`src/rtl/if_pkg.sv`:
```
`default_nettype none
// ============================================================================
// Module   : if_pkg
// Purpose  : Shared types and constants for the instruction-fetch stage.
// Revision : 1.0  initial release
// ============================================================================
package if_pkg;

  // Fetch FSM states
  typedef enum logic [1:0] {
    FETCH = 2'd0,
    DRAIN = 2'd1,
    HOLD  = 2'd2
  } if_state_e;

  // addi x0,x0,0 -- what decode sees whenever IF/ID carries no instruction
  localparam logic [31:0] NOP_INSTR = 32'h00000013;
  localparam int unsigned PC_INCR   = 4;

endpackage
`default_nettype wire

```
`src/rtl/if_stage_if.sv`:
```
`default_nettype none
// ============================================================================
// Module   : if_stage_if
// Purpose  : Single-outstanding instruction-memory request/response bundle.
//            master = fetch stage, slave = instruction memory.
// Revision : 1.0  initial release
// ============================================================================
interface if_stage_if #(
  parameter int unsigned PC_W    = 16,
  parameter int unsigned INSTR_W = 32
);
  logic               imem_req;
  logic [PC_W-1:0]    imem_addr;
  logic               imem_rvalid;
  logic [INSTR_W-1:0] imem_rdata;

  modport master (
    output imem_req,
    output imem_addr,
    input  imem_rvalid,
    input  imem_rdata
  );

  modport slave (
    input  imem_req,
    input  imem_addr,
    output imem_rvalid,
    output imem_rdata
  );
endinterface
`default_nettype wire

```
`src/rtl/if_stage_ifid_reg.sv`:
```
`default_nettype none
// ============================================================================
// Module   : ifid_reg
// Purpose  : IF/ID pipeline register. Load writes a valid instruction with its
//            pc and link address; flush writes a NOP bubble; otherwise hold.
// Revision : 1.0  initial release
// ============================================================================
module ifid_reg
  import if_pkg::*;
#(
  parameter int unsigned PC_W    = 16,
  parameter int unsigned INSTR_W = 32
) (
  input  logic               clk,
  input  logic               reset,
  input  logic               i_load,
  input  logic               i_flush,
  input  logic [INSTR_W-1:0] i_instr,
  input  logic [PC_W-1:0]    i_pc,
  output logic [INSTR_W-1:0] o_instr,
  output logic [PC_W-1:0]    o_pc,
  output logic [PC_W-1:0]    o_pc_plus4,
  output logic               o_valid
);

  logic [INSTR_W-1:0] r_instr;
  logic [PC_W-1:0]    r_pc;
  logic [PC_W-1:0]    r_pc_plus4;
  logic               r_valid;

  // Flush wins over load; a bubble keeps the last pc so only instr/valid change
  always_ff @(posedge clk or negedge reset) begin
    if (!reset) begin
      r_instr    <= INSTR_W'(NOP_INSTR);
      r_pc       <= '0;
      r_pc_plus4 <= PC_W'(PC_INCR);
      r_valid    <= 1'b0;
    end else if (i_flush) begin
      r_instr    <= INSTR_W'(NOP_INSTR);
      r_valid    <= 1'b0;
    end else if (i_load) begin
      r_instr    <= i_instr;
      r_pc       <= i_pc;
      r_pc_plus4 <= i_pc + PC_W'(PC_INCR);
      r_valid    <= 1'b1;
    end
  end

  assign o_instr    = r_instr;
  assign o_pc       = r_pc;
  assign o_pc_plus4 = r_pc_plus4;
  assign o_valid    = r_valid;

endmodule
`default_nettype wire

```
`src/rtl/if_stage.sv`:
```
`default_nettype none
// ============================================================================
// Module   : if_stage
// Purpose  : Instruction fetch: PC, fetch FSM (FETCH/DRAIN/HOLD), skid buffer
//            and the IF/ID register. Honours hazard stalls and decode redirects.
// Options  : IF_PERF_CNT_EN adds perf_fetch_cnt / perf_stall_cnt outputs.
// Revision : 1.0  initial release
// ============================================================================
module if_stage
  import if_pkg::*;
#(
  parameter int unsigned     PC_W     = 16,
  parameter int unsigned     INSTR_W  = 32,
  parameter logic [PC_W-1:0] RESET_PC = '0
) (
  input  logic               clk,
  input  logic               reset,
  input  logic               pc_write_zero,
  input  logic               IFID_pipeline_write_zero,
  input  logic               redirect,
  input  logic [PC_W-1:0]    dest_pc,
  if_stage_if.master         imem,
  output logic [INSTR_W-1:0] instr_D,
  output logic [PC_W-1:0]    pc_D,
  output logic [PC_W-1:0]    pc_plus4_D,
  output logic               valid_D
`ifdef IF_PERF_CNT_EN
  ,
  output logic [31:0]        perf_fetch_cnt,
  output logic [31:0]        perf_stall_cnt
`endif
);

  if_state_e          r_state;
  if_state_e          w_state_nxt;
  logic [PC_W-1:0]    r_fetch_pc;
  logic [PC_W-1:0]    w_pc_nxt;
  logic [PC_W-1:0]    r_drain_addr;
  logic [INSTR_W-1:0] r_skid;
  logic               r_active;

  logic               w_stall;
  logic               w_redir;
  logic [PC_W-1:0]    w_dest;
  logic [PC_W-1:0]    w_pc_inc;
  logic               w_load;
  logic               w_flush;
  logic               w_skid_ld;
  logic               w_drain_ld;
  logic [INSTR_W-1:0] w_load_instr;

  assign w_stall  = pc_write_zero | IFID_pipeline_write_zero;
  assign w_redir  = redirect & ~w_stall;
  assign w_dest   = dest_pc & ~(PC_W'(3));
  assign w_pc_inc = r_fetch_pc + PC_W'(PC_INCR);

  // r_active keeps imem_req low through reset and for the first cycle after it
  assign imem.imem_req  = r_active & (r_state != HOLD);
  assign imem.imem_addr = (r_state == DRAIN) ? r_drain_addr : r_fetch_pc;

  // Next-state, PC update and IF/ID control; an accepted redirect beats everything
  always_comb begin
    w_state_nxt  = r_state;
    w_pc_nxt     = r_fetch_pc;
    w_load       = 1'b0;
    w_flush      = 1'b0;
    w_skid_ld    = 1'b0;
    w_drain_ld   = 1'b0;
    w_load_instr = imem.imem_rdata;
    if (!r_active) begin
      // No request issued yet, so a redirect only retargets the first fetch
      if (w_redir) begin
        w_flush  = 1'b1;
        w_pc_nxt = w_dest;
      end
    end else begin
      case (r_state)
        FETCH: begin
          if (w_redir) begin
            w_flush  = 1'b1;
            w_pc_nxt = w_dest;
            if (!imem.imem_rvalid) begin
              // Outstanding request must still complete; remember its address
              w_state_nxt = DRAIN;
              w_drain_ld  = 1'b1;
            end
          end else if (imem.imem_rvalid) begin
            if (!w_stall) begin
              w_load   = 1'b1;
              w_pc_nxt = w_pc_inc;
            end else begin
              w_skid_ld   = 1'b1;
              w_state_nxt = HOLD;
            end
          end else if (!w_stall) begin
            w_flush = 1'b1;
          end
        end
        HOLD: begin
          if (w_redir) begin
            w_flush     = 1'b1;
            w_pc_nxt    = w_dest;
            w_state_nxt = FETCH;
          end else if (!w_stall) begin
            w_load       = 1'b1;
            w_load_instr = r_skid;
            w_pc_nxt     = w_pc_inc;
            w_state_nxt  = FETCH;
          end
        end
        DRAIN: begin
          // Stale response is thrown away; a redirect here only moves the target
          if (w_redir) w_pc_nxt = w_dest;
          if (!w_stall) w_flush = 1'b1;
          if (imem.imem_rvalid) w_state_nxt = FETCH;
        end
        default: w_state_nxt = FETCH;
      endcase
    end
  end

  // FSM state, fetch PC, drain address and skid buffer
  always_ff @(posedge clk or negedge reset) begin
    if (!reset) begin
      r_state      <= FETCH;
      r_fetch_pc   <= RESET_PC;
      r_drain_addr <= '0;
      r_skid       <= INSTR_W'(NOP_INSTR);
      r_active     <= 1'b0;
    end else begin
      r_active   <= 1'b1;
      r_state    <= w_state_nxt;
      r_fetch_pc <= w_pc_nxt;
      if (w_drain_ld) r_drain_addr <= r_fetch_pc;
      if (w_skid_ld)  r_skid       <= imem.imem_rdata;
    end
  end

  ifid_reg #(
    .PC_W    (PC_W),
    .INSTR_W (INSTR_W)
  ) u_ifid (
    .clk        (clk),
    .reset      (reset),
    .i_load     (w_load),
    .i_flush    (w_flush),
    .i_instr    (w_load_instr),
    .i_pc       (r_fetch_pc),
    .o_instr    (instr_D),
    .o_pc       (pc_D),
    .o_pc_plus4 (pc_plus4_D),
    .o_valid    (valid_D)
  );

`ifdef IF_PERF_CNT_EN
  logic [31:0] r_perf_fetch;
  logic [31:0] r_perf_stall;

  // Count valid IF/ID writes and stalled cycles, wrapping at 2^32
  always_ff @(posedge clk or negedge reset) begin
    if (!reset) begin
      r_perf_fetch <= '0;
      r_perf_stall <= '0;
    end else begin
      if (w_load)  r_perf_fetch <= r_perf_fetch + 32'd1;
      if (w_stall) r_perf_stall <= r_perf_stall + 32'd1;
    end
  end

  assign perf_fetch_cnt = r_perf_fetch;
  assign perf_stall_cnt = r_perf_stall;
`endif

endmodule
`default_nettype wire

```
`src/flat_wrapper.sv`:
```
// flat-port wrapper written by rule: the top's interface ports become plain ports
module if_stage_flat import if_pkg::*;
#(
  parameter int unsigned     PC_W     = 16,
  parameter int unsigned     INSTR_W  = 32,
  parameter logic [PC_W-1:0] RESET_PC = '0
)
  (clk, reset, pc_write_zero, IFID_pipeline_write_zero, redirect, dest_pc, instr_D, pc_D, pc_plus4_D, valid_D, imem_imem_req, imem_imem_addr, imem_imem_rvalid, imem_imem_rdata);
  if_stage_if #(.PC_W(PC_W), .INSTR_W(INSTR_W)) imem_i ();
  input  logic clk;
  input  logic reset;
  input  logic pc_write_zero;
  input  logic IFID_pipeline_write_zero;
  input  logic redirect;
  input  logic [PC_W-1:0] dest_pc;
  output logic [INSTR_W-1:0] instr_D;
  output logic [PC_W-1:0] pc_D;
  output logic [PC_W-1:0] pc_plus4_D;
  output logic valid_D;
  output wire logic [$bits(imem_i.imem_req)-1:0] imem_imem_req;
  output wire logic [$bits(imem_i.imem_addr)-1:0] imem_imem_addr;
  input wire logic [$bits(imem_i.imem_rvalid)-1:0] imem_imem_rvalid;
  input wire logic [$bits(imem_i.imem_rdata)-1:0] imem_imem_rdata;
  assign imem_imem_req = imem_i.imem_req;
  assign imem_imem_addr = imem_i.imem_addr;
  assign imem_i.imem_rvalid = imem_imem_rvalid;
  assign imem_i.imem_rdata = imem_imem_rdata;
  if_stage #(.PC_W(PC_W), .INSTR_W(INSTR_W), .RESET_PC(RESET_PC)) u_core (.clk(clk), .reset(reset), .pc_write_zero(pc_write_zero), .IFID_pipeline_write_zero(IFID_pipeline_write_zero), .redirect(redirect), .dest_pc(dest_pc), .imem(imem_i), .instr_D(instr_D), .pc_D(pc_D), .pc_plus4_D(pc_plus4_D), .valid_D(valid_D));
endmodule
```
`config.mk`:
```
export PLATFORM = ihp-sg13g2
export DESIGN_NAME = if_stage_flat
export DESIGN_NICKNAME = d
export VERILOG_FILES = /design/src/rtl/if_pkg.sv /design/src/rtl/if_stage_if.sv /design/src/rtl/if_stage_ifid_reg.sv /design/src/rtl/if_stage.sv /design/src/flat_wrapper.sv
export SDC_FILE = /design/constraint.sdc
export NUM_CORES = 1
export LEC_CHECK = 0
export BUFFER_PORTS_ARGS = -buffer_cell sg13g2_buf_2
export CAP_MARGIN = 20
export CORE_MARGIN = 18
export CORE_UTILIZATION = 55
export DETAILED_ROUTE_END_ITERATION = 7
export HOLD_SLACK_MARGIN = 0.02
export PLACE_DENSITY = 0.85
export REMOVE_ABC_BUFFERS = 1
export SETUP_SLACK_MARGIN = 0.4
export SLEW_MARGIN = 20
export SYNTH_ARGS = -nofsm -noshare
export SYNTH_HDL_FRONTEND = slang
export SYNTH_SLANG_ARGS = --single-unit
```
`constraint.sdc`:
```
create_clock -name clk -period 1.65 [get_ports clk]
set_clock_uncertainty 0.15 [all_clocks]
set_input_delay 0.2475 -clock clk [delete_from_list [all_inputs] [get_ports clk]]
set_output_delay 0.2475 -clock clk [all_outputs]
set_load 0.1 [all_outputs]
```
== Word-level counts from Yosys, hierarchy flattened ==
Cells that the tools add are included.
Widths: inputs -> output; s select.

* Register bits: 132

* $add $sub $neg: 1
* Equal/unequal tests: 10
* Mux-type cells: 44
* Bitwise gates (word level): 5
* Reductions and logical operators: 5

{| class="wikitable"
|+ Operators with widths
! cell !! count
|-
| $mux 32 || 6
|-
| $mux 16 || 7
|-
| $pmux 16 s3 || 1
|-
| $mux 1 || 20
|-
| $add 16x3->16 const B || 1
|-
| $mux 2 || 7
|-
| $ne 4x4->1 const B || 2
|-
| $ne 3x3->1 const B || 2
|-
| $pmux 2 s3 || 1
|-
| $reduce_and 6->1 || 1
|-
| $ne 2x2->1 const B || 2
|-
| $reduce_and 2->1 || 2
|-
| $ne 3x1->1 const B || 1
|-
| $ne 3x2->1 const B || 1
|-
| $pmux 1 s3 || 1
|-
| $and 1x1->1 || 2
|-
| $eq 2x1->1 const B || 1
|-
| $eq 2x2->1 const B || 1
|-
| $logic_not 2->1 || 1
|-
| $not 1->1 || 2
|-
| $pmux 1 s2 || 1
|-
| $reduce_bool 2->1 || 1
|-
| $or 1x1->1 || 1
|}

== Depth between registers and ports, before layout ==
* Depth after elaboration: 8
* Gate-level depth with buffers: 9

== Modules after synthesis ==
A second synthesis with hierarchy kept.

* Cell total of the unflattened synthesis: 595
* Area, all modules: 11448.5 µm²

{| class="wikitable"
|+ By module, submodules not included
! module !! times used !! cells each !! area an instance (µm²) !! sequential area each (µm²)
|-
| if_stage || 1 || 329 || 6458.9 || 3282.2
|-
| ifid_reg || 1 || 266 || 4989.6 || 3086.3
|}

== Least setup slack after synthesis ==
OpenSTA, ideal clock, no wires.

* Path kind: flip-flop to output port
* Start point: register u_core.r_state[0]
* End point: output port imem_imem_addr[11]
* Arrival time: 1.199 ns
* Data required time: 1.252 ns
* Path slack: 0.054 ns
* Stages on the path, launching flop included: 5
* Buffers on the path: 1
* Cell sequence: dfrbpq_1 > buf_4 > inv_1 > nor2_1 > o21ai_1

* Word-level cells in the longest chain between the ends: 2

{| class="wikitable"
|+ RTL lines
! what !! RTL line !! source
|-
| start: declaration || if_stage.sv:34 || <nowiki>if_state_e r_state;</nowiki>
|-
| start signal: assignment || if_stage.sv:132 || <nowiki>r_state <= w_state_nxt;</nowiki>
|-
| $eq 2x1->1 || if_stage.sv:59 || <nowiki>assign imem.imem_addr = (r_state == DRAIN) ? r_drain_addr : r_fetch_pc;</nowiki>
|-
| $mux 16 || if_stage.sv:59 ||
|-
| end: declaration || flat_wrapper.sv:21 || <nowiki>output wire logic [$bits(imem_i.imem_addr)-1:0] imem_imem_addr;</nowiki>
|}

Every way passes these cells.

== Worst setup path in the final report ==
* Start point: register u_core.r_state[0]
* End point: register u_core.r_fetch_pc[2]

* Word-level cells in the longest chain between the ends: 3
* Elaborated cells on any way between the ends: 8

{| class="wikitable"
|+ RTL lines
! what !! RTL line !! source
|-
| $eq 2x1->1 (tied with other cells) || if_stage.sv:77 || <nowiki>case (r_state)</nowiki>
|-
| $pmux 16 s3 or $ne 4x4->1 (tied branches) || n/a ||
|-
| $mux 16 or $reduce_and 2->1 (tied branches) || n/a ||
|-
| end signal: assignment || if_stage.sv:133 || <nowiki>r_fetch_pc <= w_pc_nxt;</nowiki>
|-
| end: declaration || if_stage.sv:36 || <nowiki>logic [PC_W-1:0] r_fetch_pc;</nowiki>
|}

Several ways; a longest one is shown, not always the timed one.
A chain may end at the register's enable or synchronous reset.

==> flow_summary.toml <==
[outcome]
outcome = "finished with violations"
violations_in_the_final_reports = "max-fanout violations, negative setup slack"

[critical_path]
required_time_at_the_endpoint_of_the_critical_path_ns = 1.70
timing.critical_path.cells = "buf_2 > nand2b_2 > buf_1 > buf_1 > buf_1 > buf_1 > buf_1 > buf_2 > nor2_2 > o21ai_1 > buf_1 > nor2b_1 > a221oi_1"
critical_path_peak_fanout = 4
crit_path_top_delay_cell = "sg13g2_dfrbpq_2"
startpoint_type = "flop"
critPathArrivalTime_ns = 1.81
critPathMaxStageDelay_ns = 0.19
setup.worst_path.class = "reg -> reg"
r2r.worst_path.cells = 13
critical-path-top-cell-by-count = "sg13g2_buf_1"
worst_setup_path_end_kind = "flop"

[sta]
final-setup-viol-count = 3
layout_worst_path_cycle_share_pct = 107
finalSetupTns_ns = -0.158
actual_transition_at_the_worst_max_transition_pin_ns = 0.248
setup_repair_after_global_routing_missed_its_margin = "true"
timing.max_slew.rel_slack_pct = 90.1
post-route-worst-setup-slack_ns = -0.109
final_max_slew_viol_count = 0
clock.fmax_ghz = 0.569
timing.final.crit_period_ns = 1.76
number_of_max_fanout_violations_in_the_final_report = 1
final_hold_vios = 0

[power_and_ir_drop]
sequentialPowerShare_pct = 42.3
swShare_pct = 30.6
p_int_w = 0.00957
cellLeakagePower_nw = 408
share_comb_of_total_power_pct = 27.5
power_frac_clock_pct = 30.2
worst_ir_drop_vdd_v = 0.00623
p_switching_w = 0.00422
power_density_mw_per_mm2 = 805

[floorplan]
die_w_um = 180
design.portCount = 136
core_area_mm2 = 0.0201
tap-cell-count = 0
initial_utilization_pct = 56.9
fp.dieArea_mm2 = 0.0324
placement_rows = 37
fp.dieH_um = 180

[global_routing]
top_usage_layer = "Metal2"
globalRoute.totalOverflow = 0
grtUsageTotal_pct = 12.3
pin_count_of_the_biggest_net_entering_global_routing = 17
groute.layer.metal4.usage_pct = 1.22
antenna_found_initial = 0
metal2_usage_grt_pct = 34.2
grt_first_pass_wirelength_um = 45800
grt_pass1_vias = 6067
gr_metal3_demand_resource_pct = 16.1

[route]
number_of_design_rule_violations_left_by_the_first_detailed_router_iteration = 702
via_count = 6462
remaining_drc_errors = 0
routed_wl_um = 35400
avgViaCountPerCell = 7.02
postRouteAntennaNets = 0
dr.pass1.iters = 4
drt-wirelength-per-cell_um = 38.4

[clock_tree]
worst_skew_pair.late_latency_ns = 0.37
clk_path_buf_depth = 3
worst_path_clk_slew_ns = 0.03
cts_tree = "done"
cts_num_sinks = 130
cts-root-buf = "sg13g2_buf_8"
h-tree-depth = 5
cts_inserted_buffers = 49

[yosys]
synth_area_mm2 = 0.0114
post_synth_num_cell_types = 31
postSynthCellCount = 565
synth_seq_area_share_pct = 55.8
synthMostInstantiatedCell = "sg13g2_dfrbpq_1"
dominantRegCellSynth = "sg13g2_dfrbpq_1"
synth.top_cell.area_share_pct = 55.8
synth-seq-cells = 130
netlist_top_cells_count = "sg13g2_dfrbpq_1, sg13g2_mux2_1, sg13g2_inv_1, sg13g2_o21ai_1, sg13g2_nand2_1"
synthesis.yosys.warnings = 1
yosys.area.top_type = "sg13g2_dfrbpq_1"
syn-mean-instance-area_um2 = 20.2
synth.area.top_cells = "sg13g2_dfrbpq_1, sg13g2_mux2_1, sg13g2_a22oi_1, sg13g2_o21ai_1, sg13g2_buf_8"

[layout]
area_growth_pct = 50.0
multi_input_comb_area_mm2 = 0.00428
utilization_pct = 85.3
area.sequential_mm2 = 0.00638
share_of_post_route_cells_with_drive_strength_above_1_pct = 37.0
instances_no_fill = 921
final_nets = 975
antenna-diode-count = 0
final.fill_count = 520

[placed_design]
portBuffers = 133
gpl.final_weighted_congestion = 0.503
dp.final_hpwl_um = 18100
place_ws_ns = 0.123
post-place-cells = 733

[job]
max_cap_viol_count = 0

[hold_path]
hp-class = "in -> reg"
worstHoldPathCells = 4
layout by cell type (no fill, tap or decap), types with 17 or more instances in the layout:
cell                  count
sg13g2_dfrbpq_1         121
sg13g2_inv_1             48
sg13g2_mux2_1            91
sg13g2_o21ai_1           38
sg13g2_nand2_1           29
sg13g2_buf_16            25
sg13g2_buf_1             87
sg13g2_a22oi_1           36
sg13g2_buf_8             90
sg13g2_dlygate4sd3_1     45
sg13g2_buf_2            145
sg13g2_buf_4             17
through the flow:
stage          instance area (µm²)  power, W  hold WS [ns]
6_report                     17100    0.0138        0.0771
3_5_place_dp                 12800   0.00889         0.125
3_3_place_gp                 12800   0.00880         0.121
2_1_floorplan                10700   0.00799         0.112
5_1_grt                      17100    0.0141        0.0596
4_1_cts                      16400    0.0133        0.0237
state kept, by name (all words and copies together), names as in the netlist:
name and count:
u_core.r_skid 32, u_core.u_ifid.o_instr 32, u_core.r_drain_addr 16, u_core.r_fetch_pc 16
u_core.u_ifid.o_pc 16, u_core.u_ifid.o_pc_plus4 14, u_core.r_state 2, u_core.r_active 1
u_core.u_ifid.o_valid 1
layout make-up:
type                       count  area share [%]
sequential                   130            37.3
timing repair buffer         360            27.3
multi-input combinational    332            25.0
clock buffer                  49            8.78
inverter                      47            1.50
clock inverter                 2          0.0636
tie                            1          0.0424
power groups by stage:
| stage | Clock (W) | Sequential [W] | Combinational [W] |
|---|---|---|---|
| 6_report | 0.00416 | 0.00584 | 0.00379 |
| 5_1_grt | 0.00430 | 0.00588 | 0.00393 |
| 4_1_cts | 0.00405 | 0.00575 | 0.00346 |
| 3_5_place_dp | 0 | 0.00577 | 0.00312 |
| 3_3_place_gp | 0 | 0.00572 | 0.00308 |
| 2_1_floorplan | 0 | 0.00684 | 0.00115 |
worst max-delay path, delay by kind of cell, from the launching register on:
kind | cells | cell delay [ns]
and+or+nand+nor | 3 | 0.30
buffers and inverters | 8 | 0.66
AOI/OAI and AO/OA | 2 | 0.28
DFF | 1 | 0.19
path summary, 6_finish.rpt:
| kind | startpoint | endpoint | slack, ns |
|---|---|---|---|
| max | u_core.r_state[0]$_DFFE_PN0P_ | u_core.r_fetch_pc[2]$_DFFE_PN0P_ | -0.11 |
| min | dest_pc[12] | u_core.r_fetch_pc[12]$_DFFE_PN0P_ | 0.08 |
| max reg2reg | u_core.r_state[0]$_DFFE_PN0P_ | u_core.r_fetch_pc[2]$_DFFE_PN0P_ | -0.11 |
| min reg2reg | u_core.u_ifid.o_pc_plus4[12]$_DFFE_PN0P_ | u_core.u_ifid.o_pc_plus4[12]$_DFFE_PN0P_ | 0.14 |
| max in group asynchronous | reset | u_core.r_skid[10]$_DFFE_PN0P_ | 0.79 |
| min in group asynchronous | reset | u_core.u_ifid.o_instr[9]$_DFFE_PN0P_ | 0.12 |
logic make-up after synthesis:
family / share of synthesized area (%)
AND/OR/NAND/NOR: 9.34
XOR/XNOR: 1.65
buffers and inverters: 8.56
other: 0.0636
flip-flops: 55.8
AO/OA/AOI/OAI: 9.20
multiplexers: 15.4
what timing repair did:
| item | 4_1_cts | 5_1_grt |
|---|---|---|
| gates resized for setup | 139 | 77 |
| endpoints found under the hold margin | 64 | 0 |
| setup buffers | 61 | 31 |
| endpoints found under the setup margin | 138 | 148 |
| pin swaps | 16 | 34 |
| hold buffers | 45 | 0 |
routing by layer:
metal   wire [µm]  vias to the layer above
Metal1          -                     2767
Metal2      18000                     3143
Metal3      13100                      540
Metal4       4300                       12
Metal5         41                        -
Note: power is estimated with default switching activity, not from simulation.
